`src/rtl/pattern_display.sv`:
```
`default_nettype none
// ============================================================================
// Module   : pattern_display
// Purpose  : Generates a random key sequence and flashes it box by box on the
//            160x120 plotter, then hands the sequence to the input stage.
// Revision : 1.0 - initial release
// ============================================================================
module pattern_display #(
   parameter int         ON_CYCLES    = 25_000_000,
   parameter int         OFF_CYCLES   = 12_500_000,
   parameter logic [7:0] LFSR_SEED    = 8'hA5,
   parameter logic [2:0] FLASH_COLOUR = 3'd5,
   parameter logic [2:0] CLEAR_COLOUR = 3'd7
) (
   input  logic       iClock,
   input  logic       iResetn,
   input  logic       start,
   input  logic [3:0] level,
   input  logic [3:0] seq_rd_addr,
   output logic [1:0] seq_rd_key,
   output logic [7:0] oX,
   output logic [6:0] oY,
   output logic [2:0] oColour,
   output logic       oPlot,
   output logic       busy,
   output logic       done
);

   typedef enum logic [2:0] {
      S_IDLE  = 3'd0,
      S_GEN   = 3'd1,
      S_DRAW  = 3'd2,
      S_HOLD  = 3'd3,
      S_ERASE = 3'd4,
      S_GAP   = 3'd5,
      S_DONE  = 3'd6
   } state_t;

   localparam logic [24:0] ON_LAST  = 25'(ON_CYCLES - 1);
   localparam logic [24:0] OFF_LAST = 25'(OFF_CYCLES - 1);
   localparam logic [4:0]  BOX_LAST = 5'd23;

   state_t      state_q, state_d;
   logic [7:0]  lfsr_q, lfsr_d;
   logic [3:0]  lvl_q, lvl_d;
   logic [3:0]  idx_q, idx_d;
   logic [4:0]  xoff_q, xoff_d;
   logic [4:0]  yoff_q, yoff_d;
   logic [24:0] wait_q, wait_d;
   logic [7:0]  ox_q, ox_d;
   logic [6:0]  oy_q, oy_d;
   logic [2:0]  colour_q, colour_d;
   logic        plot_q, plot_d;
   logic        mem_we;
   logic [1:0]  mem_q [16];
   logic [1:0]  cur_key;
   logic [7:0]  box_x;
   logic [6:0]  box_y;

   assign cur_key = mem_q[idx_q];

   always_comb begin
      box_x = 8'd38;
      box_y = 7'd54;
      case (cur_key)
         2'd0: begin box_x = 8'd38; box_y = 7'd54; end
         2'd1: begin box_x = 8'd68; box_y = 7'd84; end
         2'd2: begin box_x = 8'd68; box_y = 7'd54; end
         2'd3: begin box_x = 8'd98; box_y = 7'd54; end
         default: ;
      endcase
   end

   always_comb begin
      state_d  = state_q;
      lfsr_d   = {lfsr_q[6:0], lfsr_q[7] ^ lfsr_q[5] ^ lfsr_q[4] ^ lfsr_q[3]};
      lvl_d    = lvl_q;
      idx_d    = idx_q;
      xoff_d   = xoff_q;
      yoff_d   = yoff_q;
      wait_d   = wait_q;
      ox_d     = ox_q;
      oy_d     = oy_q;
      colour_d = colour_q;
      plot_d   = 1'b0;
      mem_we   = 1'b0;

      case (state_q)
         S_IDLE: begin
            if (start) begin
               lvl_d   = level;
               idx_d   = 4'd0;
               state_d = (level == 4'd0) ? S_DONE : S_GEN;
            end
         end
         S_GEN: begin
            mem_we = 1'b1;
            if (idx_q == lvl_q - 4'd1) begin
               idx_d   = 4'd0;
               xoff_d  = 5'd0;
               yoff_d  = 5'd0;
               state_d = S_DRAW;
            end else begin
               idx_d = idx_q + 4'd1;
            end
         end
         S_DRAW, S_ERASE: begin
            // Outputs are registered, so each strobe lands one cycle after its pixel is chosen.
            plot_d   = 1'b1;
            ox_d     = box_x + {3'b000, xoff_q};
            oy_d     = box_y + {2'b00, yoff_q};
            colour_d = (state_q == S_DRAW) ? FLASH_COLOUR : CLEAR_COLOUR;
            if (xoff_q == BOX_LAST) begin
               xoff_d = 5'd0;
               if (yoff_q == BOX_LAST) begin
                  yoff_d  = 5'd0;
                  wait_d  = 25'd0;
                  state_d = (state_q == S_DRAW) ? S_HOLD : S_GAP;
               end else begin
                  yoff_d = yoff_q + 5'd1;
               end
            end else begin
               xoff_d = xoff_q + 5'd1;
            end
         end
         S_HOLD: begin
            if (wait_q == ON_LAST) begin
               wait_d  = 25'd0;
               state_d = S_ERASE;
            end else begin
               wait_d = wait_q + 25'd1;
            end
         end
         S_GAP: begin
            if (wait_q == OFF_LAST) begin
               wait_d = 25'd0;
               if (idx_q == lvl_q - 4'd1) begin
                  state_d = S_DONE;
               end else begin
                  idx_d   = idx_q + 4'd1;
                  state_d = S_DRAW;
               end
            end else begin
               wait_d = wait_q + 25'd1;
            end
         end
         S_DONE: begin
            state_d = S_IDLE;
         end
         default: begin
            state_d = S_IDLE;
         end
      endcase
   end

   always_ff @(posedge iClock) begin
      if (!iResetn) begin
         state_q  <= S_IDLE;
         lfsr_q   <= LFSR_SEED;
         lvl_q    <= 4'd0;
         idx_q    <= 4'd0;
         xoff_q   <= 5'd0;
         yoff_q   <= 5'd0;
         wait_q   <= 25'd0;
         ox_q     <= 8'd0;
         oy_q     <= 7'd0;
         colour_q <= 3'd0;
         plot_q   <= 1'b0;
      end else begin
         state_q  <= state_d;
         lfsr_q   <= lfsr_d;
         lvl_q    <= lvl_d;
         idx_q    <= idx_d;
         xoff_q   <= xoff_d;
         yoff_q   <= yoff_d;
         wait_q   <= wait_d;
         ox_q     <= ox_d;
         oy_q     <= oy_d;
         colour_q <= colour_d;
         plot_q   <= plot_d;
      end
   end

   // Sequence storage survives reset on purpose.
   always_ff @(posedge iClock) begin
      if (mem_we) begin
         mem_q[idx_q] <= lfsr_q[1:0];
      end
   end

   assign seq_rd_key = mem_q[seq_rd_addr];
   assign oX         = ox_q;
   assign oY         = oy_q;
   assign oColour    = colour_q;
   assign oPlot      = plot_q;
   assign busy       = (state_q != S_IDLE);
   assign done       = (state_q == S_DONE);

endmodule
`default_nettype wire

```
`config.mk`:
```
export PLATFORM = asap7
export DESIGN_NAME = pattern_display
export DESIGN_NICKNAME = d
export VERILOG_FILES = /design/src/rtl/pattern_display.sv
export SDC_FILE = /design/constraint.sdc
export NUM_CORES = 1
export LEC_CHECK = 0
export ABC_AREA = 1
export BUFFER_PORTS_ARGS = -buffer_cell BUFx2_ASAP7_75t_R
export CORE_UTILIZATION = 35
export CORNER = BC
export CTS_BUF_LIST = BUFx16f_ASAP7_75t_R
export DETAILED_ROUTE_END_ITERATION = 7
export PLACE_DENSITY_LB_ADDON = 0.1
export SKIP_LAST_GASP = 1
export SLEW_MARGIN = 30
export SYNTH_ARGS = -nofsm -noshare
export SYNTH_HDL_FRONTEND = slang
export SYNTH_SLANG_ARGS = --single-unit
```
`constraint.sdc`:
```
# times in ps, capacitances in fF
create_clock -name iClock -period 730 [get_ports iClock]
set_clock_uncertainty 20 [all_clocks]
set_input_delay 182.5 -clock iClock [delete_from_list [all_inputs] [get_ports iClock]]
set_output_delay 182.5 -clock iClock [all_outputs]
set_load 2 [all_outputs]
```
==> flow_metrics.env, run 1 <==
export IMPL_status="finished, final reports clean"
export IMPL_stdcell_count=942
export IMPL_ios=34
export IMPL_cts_resized=0
export IMPL_first_pass_iters=4
export IMPL_tightest_slew_ps=192
export IMPL_vias=6361
export IMPL_cts_setup_buffers=0
export IMPL_cts_sinks=108
export IMPL_seq_area_frac_synth_pct=32.8
export IMPL_drtIter0Drc=87
export IMPL_clockPowerShare_pct=23.3
export IMPL_setup_tns_ps=0
export IMPL_area_growth_pct=7.57
export IMPL_synth_cells=802
export IMPL_fin_crit_ps=562
export IMPL_cts_tree="done"
export IMPL_clock_root_buffer="BUFx16f"
export IMPL_crit_path_end_kind="output pin"
export IMPL_hpwlAfterDp_mm=1.49
export IMPL_grt_max_degree=35
export IMPL_sw_frac_of_total_pct=39.5
export IMPL_post_route_drc_count=0
export IMPL_clk_path_buf_depth=2
export IMPL_drive_gt1_share_pct=19.3
export IMPL_synthArstFlopShare_pct=0
export IMPL_die_w_um=18.6
export IMPL_seqCellArea_um2=31.5
export IMPL_htree_levels=3
export IMPL_wl_per_cell_um=2.05
export IMPL_clock_latency_ps=41
export IMPL_ctsHoldBuffers=0
export IMPL_cts_buffers=9
export IMPL_yosys_register_bits=108
export IMPL_cp_start_kind="primary input"
export IMPL_grt_pass1_vias=6102
export IMPL_power_share_sequential_pct=35.9
export IMPL_p_switching_mw=0.371
export IMPL_vias_per_cell=6.75
export IMPL_synth_area_um2=96.1
export IMPL_cp_arrival_ps=359
export IMPL_p_leak_nw=63.2
export IMPL_fmax_mhz=1780
export IMPL_core_area_um2=272
export IMPL_cp_required_ps=528
export IMPL_final_antenna_net_count=0
export IMPL_grt_pass1_wl_mm=3.07
export IMPL_multi_input_area_um2=57.3
export IMPL_p_int_mw=0.568
export IMPL_gp_congestion=0.551
export IMPL_setup_viol=0
export IMPL_gr_usage_all_layers_pct=6.91
export IMPL_pwr_density_cell_nw_per_um2=9090
export IMPL_holdPathStages=1
export IMPL_die_area_um2=345
export IMPL_antennaDiodeCount=0
export IMPL_synth_area_per_cell_um2=0.120
export IMPL_maxSlewViolCount=0
export IMPL_ys_types=37
export IMPL_synthFlopType="DFFHQNx1"
export IMPL_drv_cap=0
export IMPL_synth_nets=814
export IMPL_die_y_um=18.6
export IMPL_maxSlewHeadroom_pct=39.9
export IMPL_initial_core_util_pct=35.3
export IMPL_finalCritPeriodShare_pct=76.9
export IMPL_totalWireLength_mm=1.93
export IMPL_cp_common_cell="AO21x1"
export IMPL_max_vdd_ir_drop_v=0.00440
export IMPL_worstPathCellList="BUFx2 > INVx1 > AO21x1 > AO21x1 > AO21x1 > NAND2x1 > AO22x1 > BUFx2"
export IMPL_rsz0062_at_grt="no"
export IMPL_max_stage_delay_ps=42
export IMPL_port_buffers=33
export IMPL_reg2reg_depth=15
export IMPL_yosys_warnings=1
export IMPL_rows=61
export IMPL_fillers=1331
export IMPL_worst_path_max_fanout=20
export IMPL_cp_slowest_cell="INVx1"
export IMPL_overflow=0
export IMPL_hold_violations=0
export IMPL_hp_class="reg -> reg"
export IMPL_clk_pin_slew_ps=10
export IMPL_nNetsFinal=827
export IMPL_place_inst=926
export IMPL_criticalPathCategory="in -> out"
export IMPL_combPwrFrac_pct=40.7
## cell type report
cell class / count / share of cell area, %
Multi-Input combinational cell: 557 / 55.4
Inverter: 105 / 4.57
Sequential cell: 108 / 30.5
Timing Repair Buffer: 34 / 2.41
Clock buffer: 9 / 2.79
Tap cell: 122 / 3.44
Clock inverter: 7 / 0.917
## metrics by stage
stage | util (%) | area [µm²] | power (mW) | hold slack (ps) | setup slack [ps]
final | 38.0 | 103 | 0.940 | 9.38 | 168
after global routing | 38.0 | 103 | 0.972 | 10.0 | 163
after floorplan | - | 96.1 | 0.680 | 10.4 | 227
after detailed placement | 36.6 | 99.6 | 0.731 | 11.1 | 170
after global placement | 36.6 | 99.6 | 0.730 | 10.6 | 174
after CTS | 38.0 | 103 | 0.948 | 9.48 | 170
## power groups by stage
stage	sequential [mW]	clock, mW	combinational, mW
floorplan	0.325	0	0.355
global placement	0.345	0	0.384
detailed placement	0.345	0	0.386
CTS	0.338	0.223	0.387
global route	0.340	0.228	0.404
finish	0.337	0.219	0.383
## sequential cells by signal, indices dropped and copies added (netlist names), named ones only
name	count
xoff_q	5
oPlot	1
state_q	3
oY	7
lvl_q	4
yoff_q	5
mem_q	32
oX	8
wait_q	25
idx_q	4
oColour	2
lfsr_q	8
## critical path, delay by kind of cell
kind	cells	cell delay, ps
AOI/OAI and AO/OA	4	75
buffers and inverters	3	88
and+or+nand+nor	1	9
## cells in the mapped netlist, drive strengths merged (24+ instances only)
cell | number | share of area, %
AO21 | 82 | 7.5
OA21 | 28 | 3.0
INV | 105 | 4.9
OAI21 | 33 | 4.0
AND3 | 46 | 4.6
DFFHQN | 108 | 33
AOI21 | 59 | 7.2
AND2 | 24 | 2.2
NAND2 | 88 | 8.2
XOR2 | 26 | 4.4
NOR2 | 111 | 10
BUF | 32 | 2.7
## worst paths after layout
check                  from             to  slack, ps
max          seq_rd_addr[0]  seq_rd_key[0]        168
min               lfsr_q[6]      lfsr_q[7]          9
max reg2reg            flop          oX[6]        294
min reg2reg       lfsr_q[6]      lfsr_q[7]          9
## cells in the final DEF (no fill, tap or decap), types with 4 or more instances in the layout
master | synthesis | final
INVx1 | 99 | 100
AOI21x1 | 59 | 59
AND4x1 | 10 | 10
XOR2x2 | 23 | 23
AND5x1 | 5 | 5
NAND2x1 | 85 | 85
XNOR2x2 | 5 | 5
AND3x1 | 42 | 42
DFFHQNx1 | 108 | 108
OA21x2 | 28 | 28
INVx3 | 3 | 4
BUFx16f | 0 | 9
BUFx2 | 25 | 33
AO21x1 | 82 | 82
OAI21x1 | 33 | 33
NOR3x1 | 4 | 4
OA211x2 | 10 | 10
NOR2x1 | 108 | 108
NAND3x1 | 10 | 10
AND2x2 | 23 | 23
## layer usage
metal,vias to the layer above,global-route usage (%),wire (µm)
M7,-,0,0
M6,0,0,0
M5,0,1.19,30
M4,36,1.44,78
M3,176,14.4,972
M2,3516,16.4,849
M1,2633,-,-
## cells by family after synthesis
kind of cell	synth area share (%)
and+or+nand+nor	30.3
AOI/OAI and AO/OA	23.9
DFF	32.8
adders and majority gates	0.212
buffers and inverters	7.63
xor gates and xnor gates	5.22
Note: power is estimated with default switching activity, not from simulation.
==> inputs of run 2 (changes only) <==
Clock period 730 ps to 565 ps, I/O delays scaled along.
==> run 2 against run 1 <==
Die area is the same. Sequential power up 27%. Utilization rose by 0.21 points. Cell count rose by 0.42%. Sequential cell count unchanged. Non-clock buffer count is 4 higher. Power increased by 31%. Clock-buffer cell count grew 1. Clock power grew 36%. Largest cell class unchanged.
==> flow_metrics.env, run 2 (synthesis gave the netlist of run 1 again) <==
export IMPL_status="finished, final reports clean"
export IMPL_cts_buffers=9
export IMPL_wl_per_cell_um=2.10
export IMPL_tightest_slew_ps=152
export IMPL_cts_setup_buffers=0
export IMPL_ctsHoldBuffers=0
export IMPL_initial_core_util_pct=35.3
export IMPL_gr_usage_m4_pct=1.47
export IMPL_first_pass_iters=4
export IMPL_max_vdd_ir_drop_v=0.00550
export IMPL_rsz0062_at_grt="no"
export IMPL_largestRegisters="mem_q: 32 flops, wait_q: 25 flops"
export IMPL_pwr_density_cell_nw_per_um2=11800
export IMPL_fmax_mhz=2080
export IMPL_clk_path_buf_depth=2
export IMPL_worstPathCellList="BUFx2 > INVx1 > AO21x1 > AO21x1 > AO21x1 > NAND2x1 > AO22x1 > BUFx2"
export IMPL_cts_sinks=108
export IMPL_die_w_um=18.6
export IMPL_final_antenna_net_count=0
export IMPL_vias_per_cell=6.86
export IMPL_largest_reg_flops=32
export IMPL_hold_violations=0
export IMPL_layout_common_cells="NOR2x1 (108), DFFHQNx1 (108), INVx1 (99), NAND2x1 (85), AO21x1 (82)"
export IMPL_regMostFlops="mem_q"
export IMPL_hp_class="reg -> reg"
export IMPL_vias=6491
export IMPL_antennaDiodeCount=0
export IMPL_hold_start="lfsr_q[6]"
export IMPL_cts_tree="done"
export IMPL_globalRoutem3Util_pct=15.2
export IMPL_area_growth_pct=8.18
export IMPL_max_stage_delay_ps=43
export IMPL_setup_tns_ps=0
export IMPL_layout_setup_ws_ps=84.1
export IMPL_cp_start_kind="primary input"
export IMPL_top_usage_layer="M2"
export IMPL_maxSlewViolCount=0
export IMPL_r2r_start="state_q[1]"
export IMPL_drive_gt1_share_pct=19.8
export IMPL_maxSlewHeadroom_pct=52.5
export IMPL_die_y_um=18.6
export IMPL_criticalPathCategory="in -> out"
export IMPL_port_buffers=33
export IMPL_cp_arrival_ps=320
export IMPL_gp_congestion=0.538
export IMPL_grt_max_degree=33
export IMPL_critPathLaunch="seq_rd_addr[0]"
export IMPL_overflow=0
export IMPL_grt_pass1_wl_mm=3.15
export IMPL_gr_usage_all_layers_pct=7.14
export IMPL_cp_common_cell="AO21x1"
export IMPL_die_area_um2=345
export IMPL_p_leak_nw=63.8
export IMPL_hpwlAfterDp_mm=1.52
export IMPL_ios=34
export IMPL_nNetsFinal=831
export IMPL_grt_pass1_vias=6206
export IMPL_core_area_um2=272
export IMPL_dp_slack_ps=86.6
export IMPL_crit_path_end_kind="output pin"
export IMPL_drtIter0Drc=116
export IMPL_htree_levels=3
export IMPL_drv_cap=0
export IMPL_clock_latency_ps=41
export IMPL_clock_root_buffer="BUFx16f"
export IMPL_fin_crit_ps=481
export IMPL_totalWireLength_mm=1.99
export IMPL_grtUsagem2_pct=16.5
export IMPL_cp_required_ps=404
export IMPL_post_route_drc_count=0
export IMPL_fillers=1360
export IMPL_cp_slowest_cell="INVx1"
export IMPL_finalCritPeriodShare_pct=85.1
export IMPL_cts_resized=0
export IMPL_setup_viol=0
export IMPL_worst_path_max_fanout=20
export IMPL_rows=61
export IMPL_clk_pin_slew_ps=11
run 2: changes by cell type in the layout (fill, tap and decap cells not counted):
cell     change
BUFx16f      +1
BUFx3        +4
INVx1        -1
INVx2        +1
INVx3        -1
INVx5        +2
INVx6        -2
run 2: final timing paths:
path	end	slack, ps	cells past startpoint
worst min register to register	lfsr_q[7]	11	1
worst max register to register	yoff_q[0]	156	10
worst min-delay path	lfsr_q[7]	11	1
worst max-delay path	seq_rd_key[0]	84	8
run 2: routing by layer:
metal  routed length, µm  up-vias
M1                     -     2644
M2                   875     3655
M3                  1010      156
M4                    64       36
M5                    34        0
M6                     0        0
M7                     0        -
run 2: layout make-up:
| class | count | area [µm²] | share of cell area (%) |
|---|---|---|---|
| Clock inverter | 6 | 0.860 | 0.827 |
| Multi-Input combinational cell | 557 | 57.3 | 55.1 |
| Tap cell | 122 | 3.56 | 3.42 |
| Timing Repair Buffer | 38 | 2.84 | 2.73 |
| Clock buffer | 10 | 3.21 | 3.09 |
| Sequential cell | 108 | 31.5 | 30.3 |
| Inverter | 105 | 4.72 | 4.54 |
run 2: stage by stage:
step / cells / power, mW / utilization (%) / area, µm² / hold slack (ps)
finish: 946 / 1.23 / 38.2 / 104 / 11.0
CTS: 946 / 1.24 / 38.2 / 104 / 11.3
global route: 946 / 1.27 / 38.2 / 104 / 12.3
global placement: 930 / 0.943 / 36.7 / 99.9 / 10.8
detailed placement: 930 / 0.945 / 36.7 / 99.9 / 11.2
floorplan: 802 / 0.879 / - / 96.1 / 10.4
run 2: worst max-delay path: cells and delay by family:
kind / cells / cell delay, ps
AO/OA/AOI/OAI: 4 / 76
AND/OR/NAND/NOR: 1 / 9
buffers and inverters: 3 / 90
run 2: where the power goes:
part	switching [mW]	leakage [nW]	internal (mW)
clock	0.129	3.79	0.170
combinational	0.302	43.5	0.203
sequential	0.0517	16.5	0.377
==> inputs of run 3 (changes only) <==
Settings changed: BUFFER_PORTS_ARGS -buffer_cell BUFx2_ASAP7_75t_R to -buffer_cell BUFx3_ASAP7_75t_R, SKIP_LAST_GASP 1 to default.
==> run 3 against run 2 <==
Routed wire length down 1.9%. Die area unchanged. Sequential power about the same. Sequential share of layout area increased by 0.12 points. Largest power group unchanged.
==> flow_metrics.env, run 3 (synthesis gave the netlist of run 1 again) <==
export IMPL_die_area_um2=345
export IMPL_cts_resized=0
export IMPL_power_share_sequential_pct=35.4
export IMPL_combPwrFrac_pct=42.3
export IMPL_r2r_slack_ps=159
export IMPL_tightest_slew_ps=146
export IMPL_max_vdd_ir_drop_v=0.00743
export IMPL_cts_tree="done"
export IMPL_initial_core_util_pct=35.3
export IMPL_vias=6537
export IMPL_layout_setup_ws_ps=97.7
export IMPL_finalCritPeriodShare_pct=82.7
export IMPL_crit_path_end_kind="output pin"
export IMPL_pwr_density_cell_nw_per_um2=11700
export IMPL_grt_pass1_vias=6169
export IMPL_die_w_um=18.6
export IMPL_stdcell_count=943
export IMPL_largest_reg_flops=32
export IMPL_cts_sinks=108
export IMPL_ios=34
export IMPL_post_route_drc_count=0
export IMPL_nNetsFinal=828
export IMPL_core_area_um2=272
export IMPL_cts_setup_buffers=0
export IMPL_clk_path_buf_depth=2
export IMPL_first_pass_iters=2
export IMPL_clock_root_buffer="BUFx16f"
export IMPL_sw_frac_of_total_pct=39.1
export IMPL_drtIter0Drc=88
export IMPL_totalWireLength_mm=1.95
export IMPL_setup_viol=0
export IMPL_area_growth_pct=7.74
export IMPL_antennaDiodeCount=0
export IMPL_drv_cap=0
export IMPL_place_inst=927
export IMPL_rows=61
export IMPL_ctsHoldBuffers=0
export IMPL_fillers=1358
export IMPL_p_switching_mw=0.474
export IMPL_grt_pass1_wl_mm=3.11
export IMPL_vias_per_cell=6.93
export IMPL_cp_required_ps=404
export IMPL_final_antenna_net_count=0
export IMPL_gr_usage_all_layers_pct=6.98
export IMPL_worst_path_max_fanout=20
export IMPL_maxSlewViolCount=0
export IMPL_htree_levels=3
export IMPL_wl_per_cell_um=2.06
export IMPL_hold_violations=0
export IMPL_gp_congestion=0.540
export IMPL_die_y_um=18.6
export IMPL_grt_max_degree=35
export IMPL_hpwlAfterDp_mm=1.48
export IMPL_layout_common_cells="NOR2x1 (108), DFFHQNx1 (108), INVx1 (99), NAND2x1 (85), AO21x1 (82)"
export IMPL_fin_crit_ps=467
export IMPL_overflow=0
export IMPL_p_leak_nw=63.9
export IMPL_criticalPathCategory="in -> out"
export IMPL_port_buffers=33
export IMPL_p_int_mw=0.740
export IMPL_drive_gt1_share_pct=19.5
export IMPL_rsz0062_at_grt="no"
export IMPL_dp_slack_ps=101
export IMPL_fmax_mhz=2140
export IMPL_setup_tns_ps=0
export IMPL_largestRegisters="mem_q: 32 flops, wait_q: 25 flops"
export IMPL_cp_start_kind="primary input"
export IMPL_status="finished, final reports clean"
export IMPL_clk_pin_slew_ps=10
export IMPL_clockPowerShare_pct=22.3
export IMPL_clock_latency_ps=40
export IMPL_hp_class="reg -> reg"
export IMPL_cp_arrival_ps=306
export IMPL_cts_buffers=9
export IMPL_regMostFlops="mem_q"
export IMPL_maxSlewHeadroom_pct=54.2
run 3: cell count changes in the layout (fill, tap and decap cells not counted), sizes merged:
cell | previous run | this run
BUF | 48 | 44
CKINVDC | 1 | 0
INV | 110 | 112
run 3: worst max-delay path, cell delays in order:
cell and delay (ps):
BUFx3 24, INVx1 37, AO21x1 26, AO21x1 16, AO21x1 17, NAND2x1 9, AO22x1 17, BUFx3 14
run 3: worst paths after layout:
path	startpoint	end	cells past startpoint
hold / removal	lfsr_q[6]	lfsr_q[7]	1
setup / recovery	seq_rd_addr[0]	seq_rd_key[0]	8
hold reg to reg	lfsr_q[6]	lfsr_q[7]	1
setup reg to reg	state_q[1]	yoff_q[1]	10
run 3: routing by layer:
layer	share of wire (%)	vias to the layer above	wire length [µm]	global-route usage, %
M1	-	2635	-	-
M5	1.7	0	34	1.28
M3	51	197	992	14.8
M4	4.1	45	79	1.65
M2	43	3660	841	16.1
M6	0	0	0	0
M7	0	-	0	0
run 3: final cells by class:
| cell class | count | area (µm²) | area share, % |
|---|---|---|---|
| multi-input combinational | 557 | 57.3 | 55.3 |
| clock inverter | 7 | 0.539 | 0.521 |
| tap | 122 | 3.56 | 3.44 |
| clock buffer | 9 | 2.89 | 2.79 |
| inverter | 105 | 4.72 | 4.56 |
| timing repair buffer | 35 | 3.06 | 2.96 |
| sequential | 108 | 31.5 | 30.4 |
run 3: stage by stage:
stage	util [%]	area [µm²]	hold WS, ps	total power, mW
6_report	38.0	104	12.0	1.21
4_1_cts	38.0	104	11.4	1.22
2_1_floorplan	-	96.1	10.4	0.879
5_1_grt	38.0	104	12.6	1.25
3_3_place_gp	36.8	100	10.6	0.952
3_5_place_dp	36.8	100	11.3	0.955
run 3: power groups by stage:
stage	sequential, mW	combinational [mW]	clock [mW]
floorplan	0.420	0.459	0
global placement	0.439	0.513	0
detailed placement	0.439	0.516	0
CTS	0.430	0.518	0.274
global route	0.433	0.540	0.282
finish	0.429	0.513	0.271
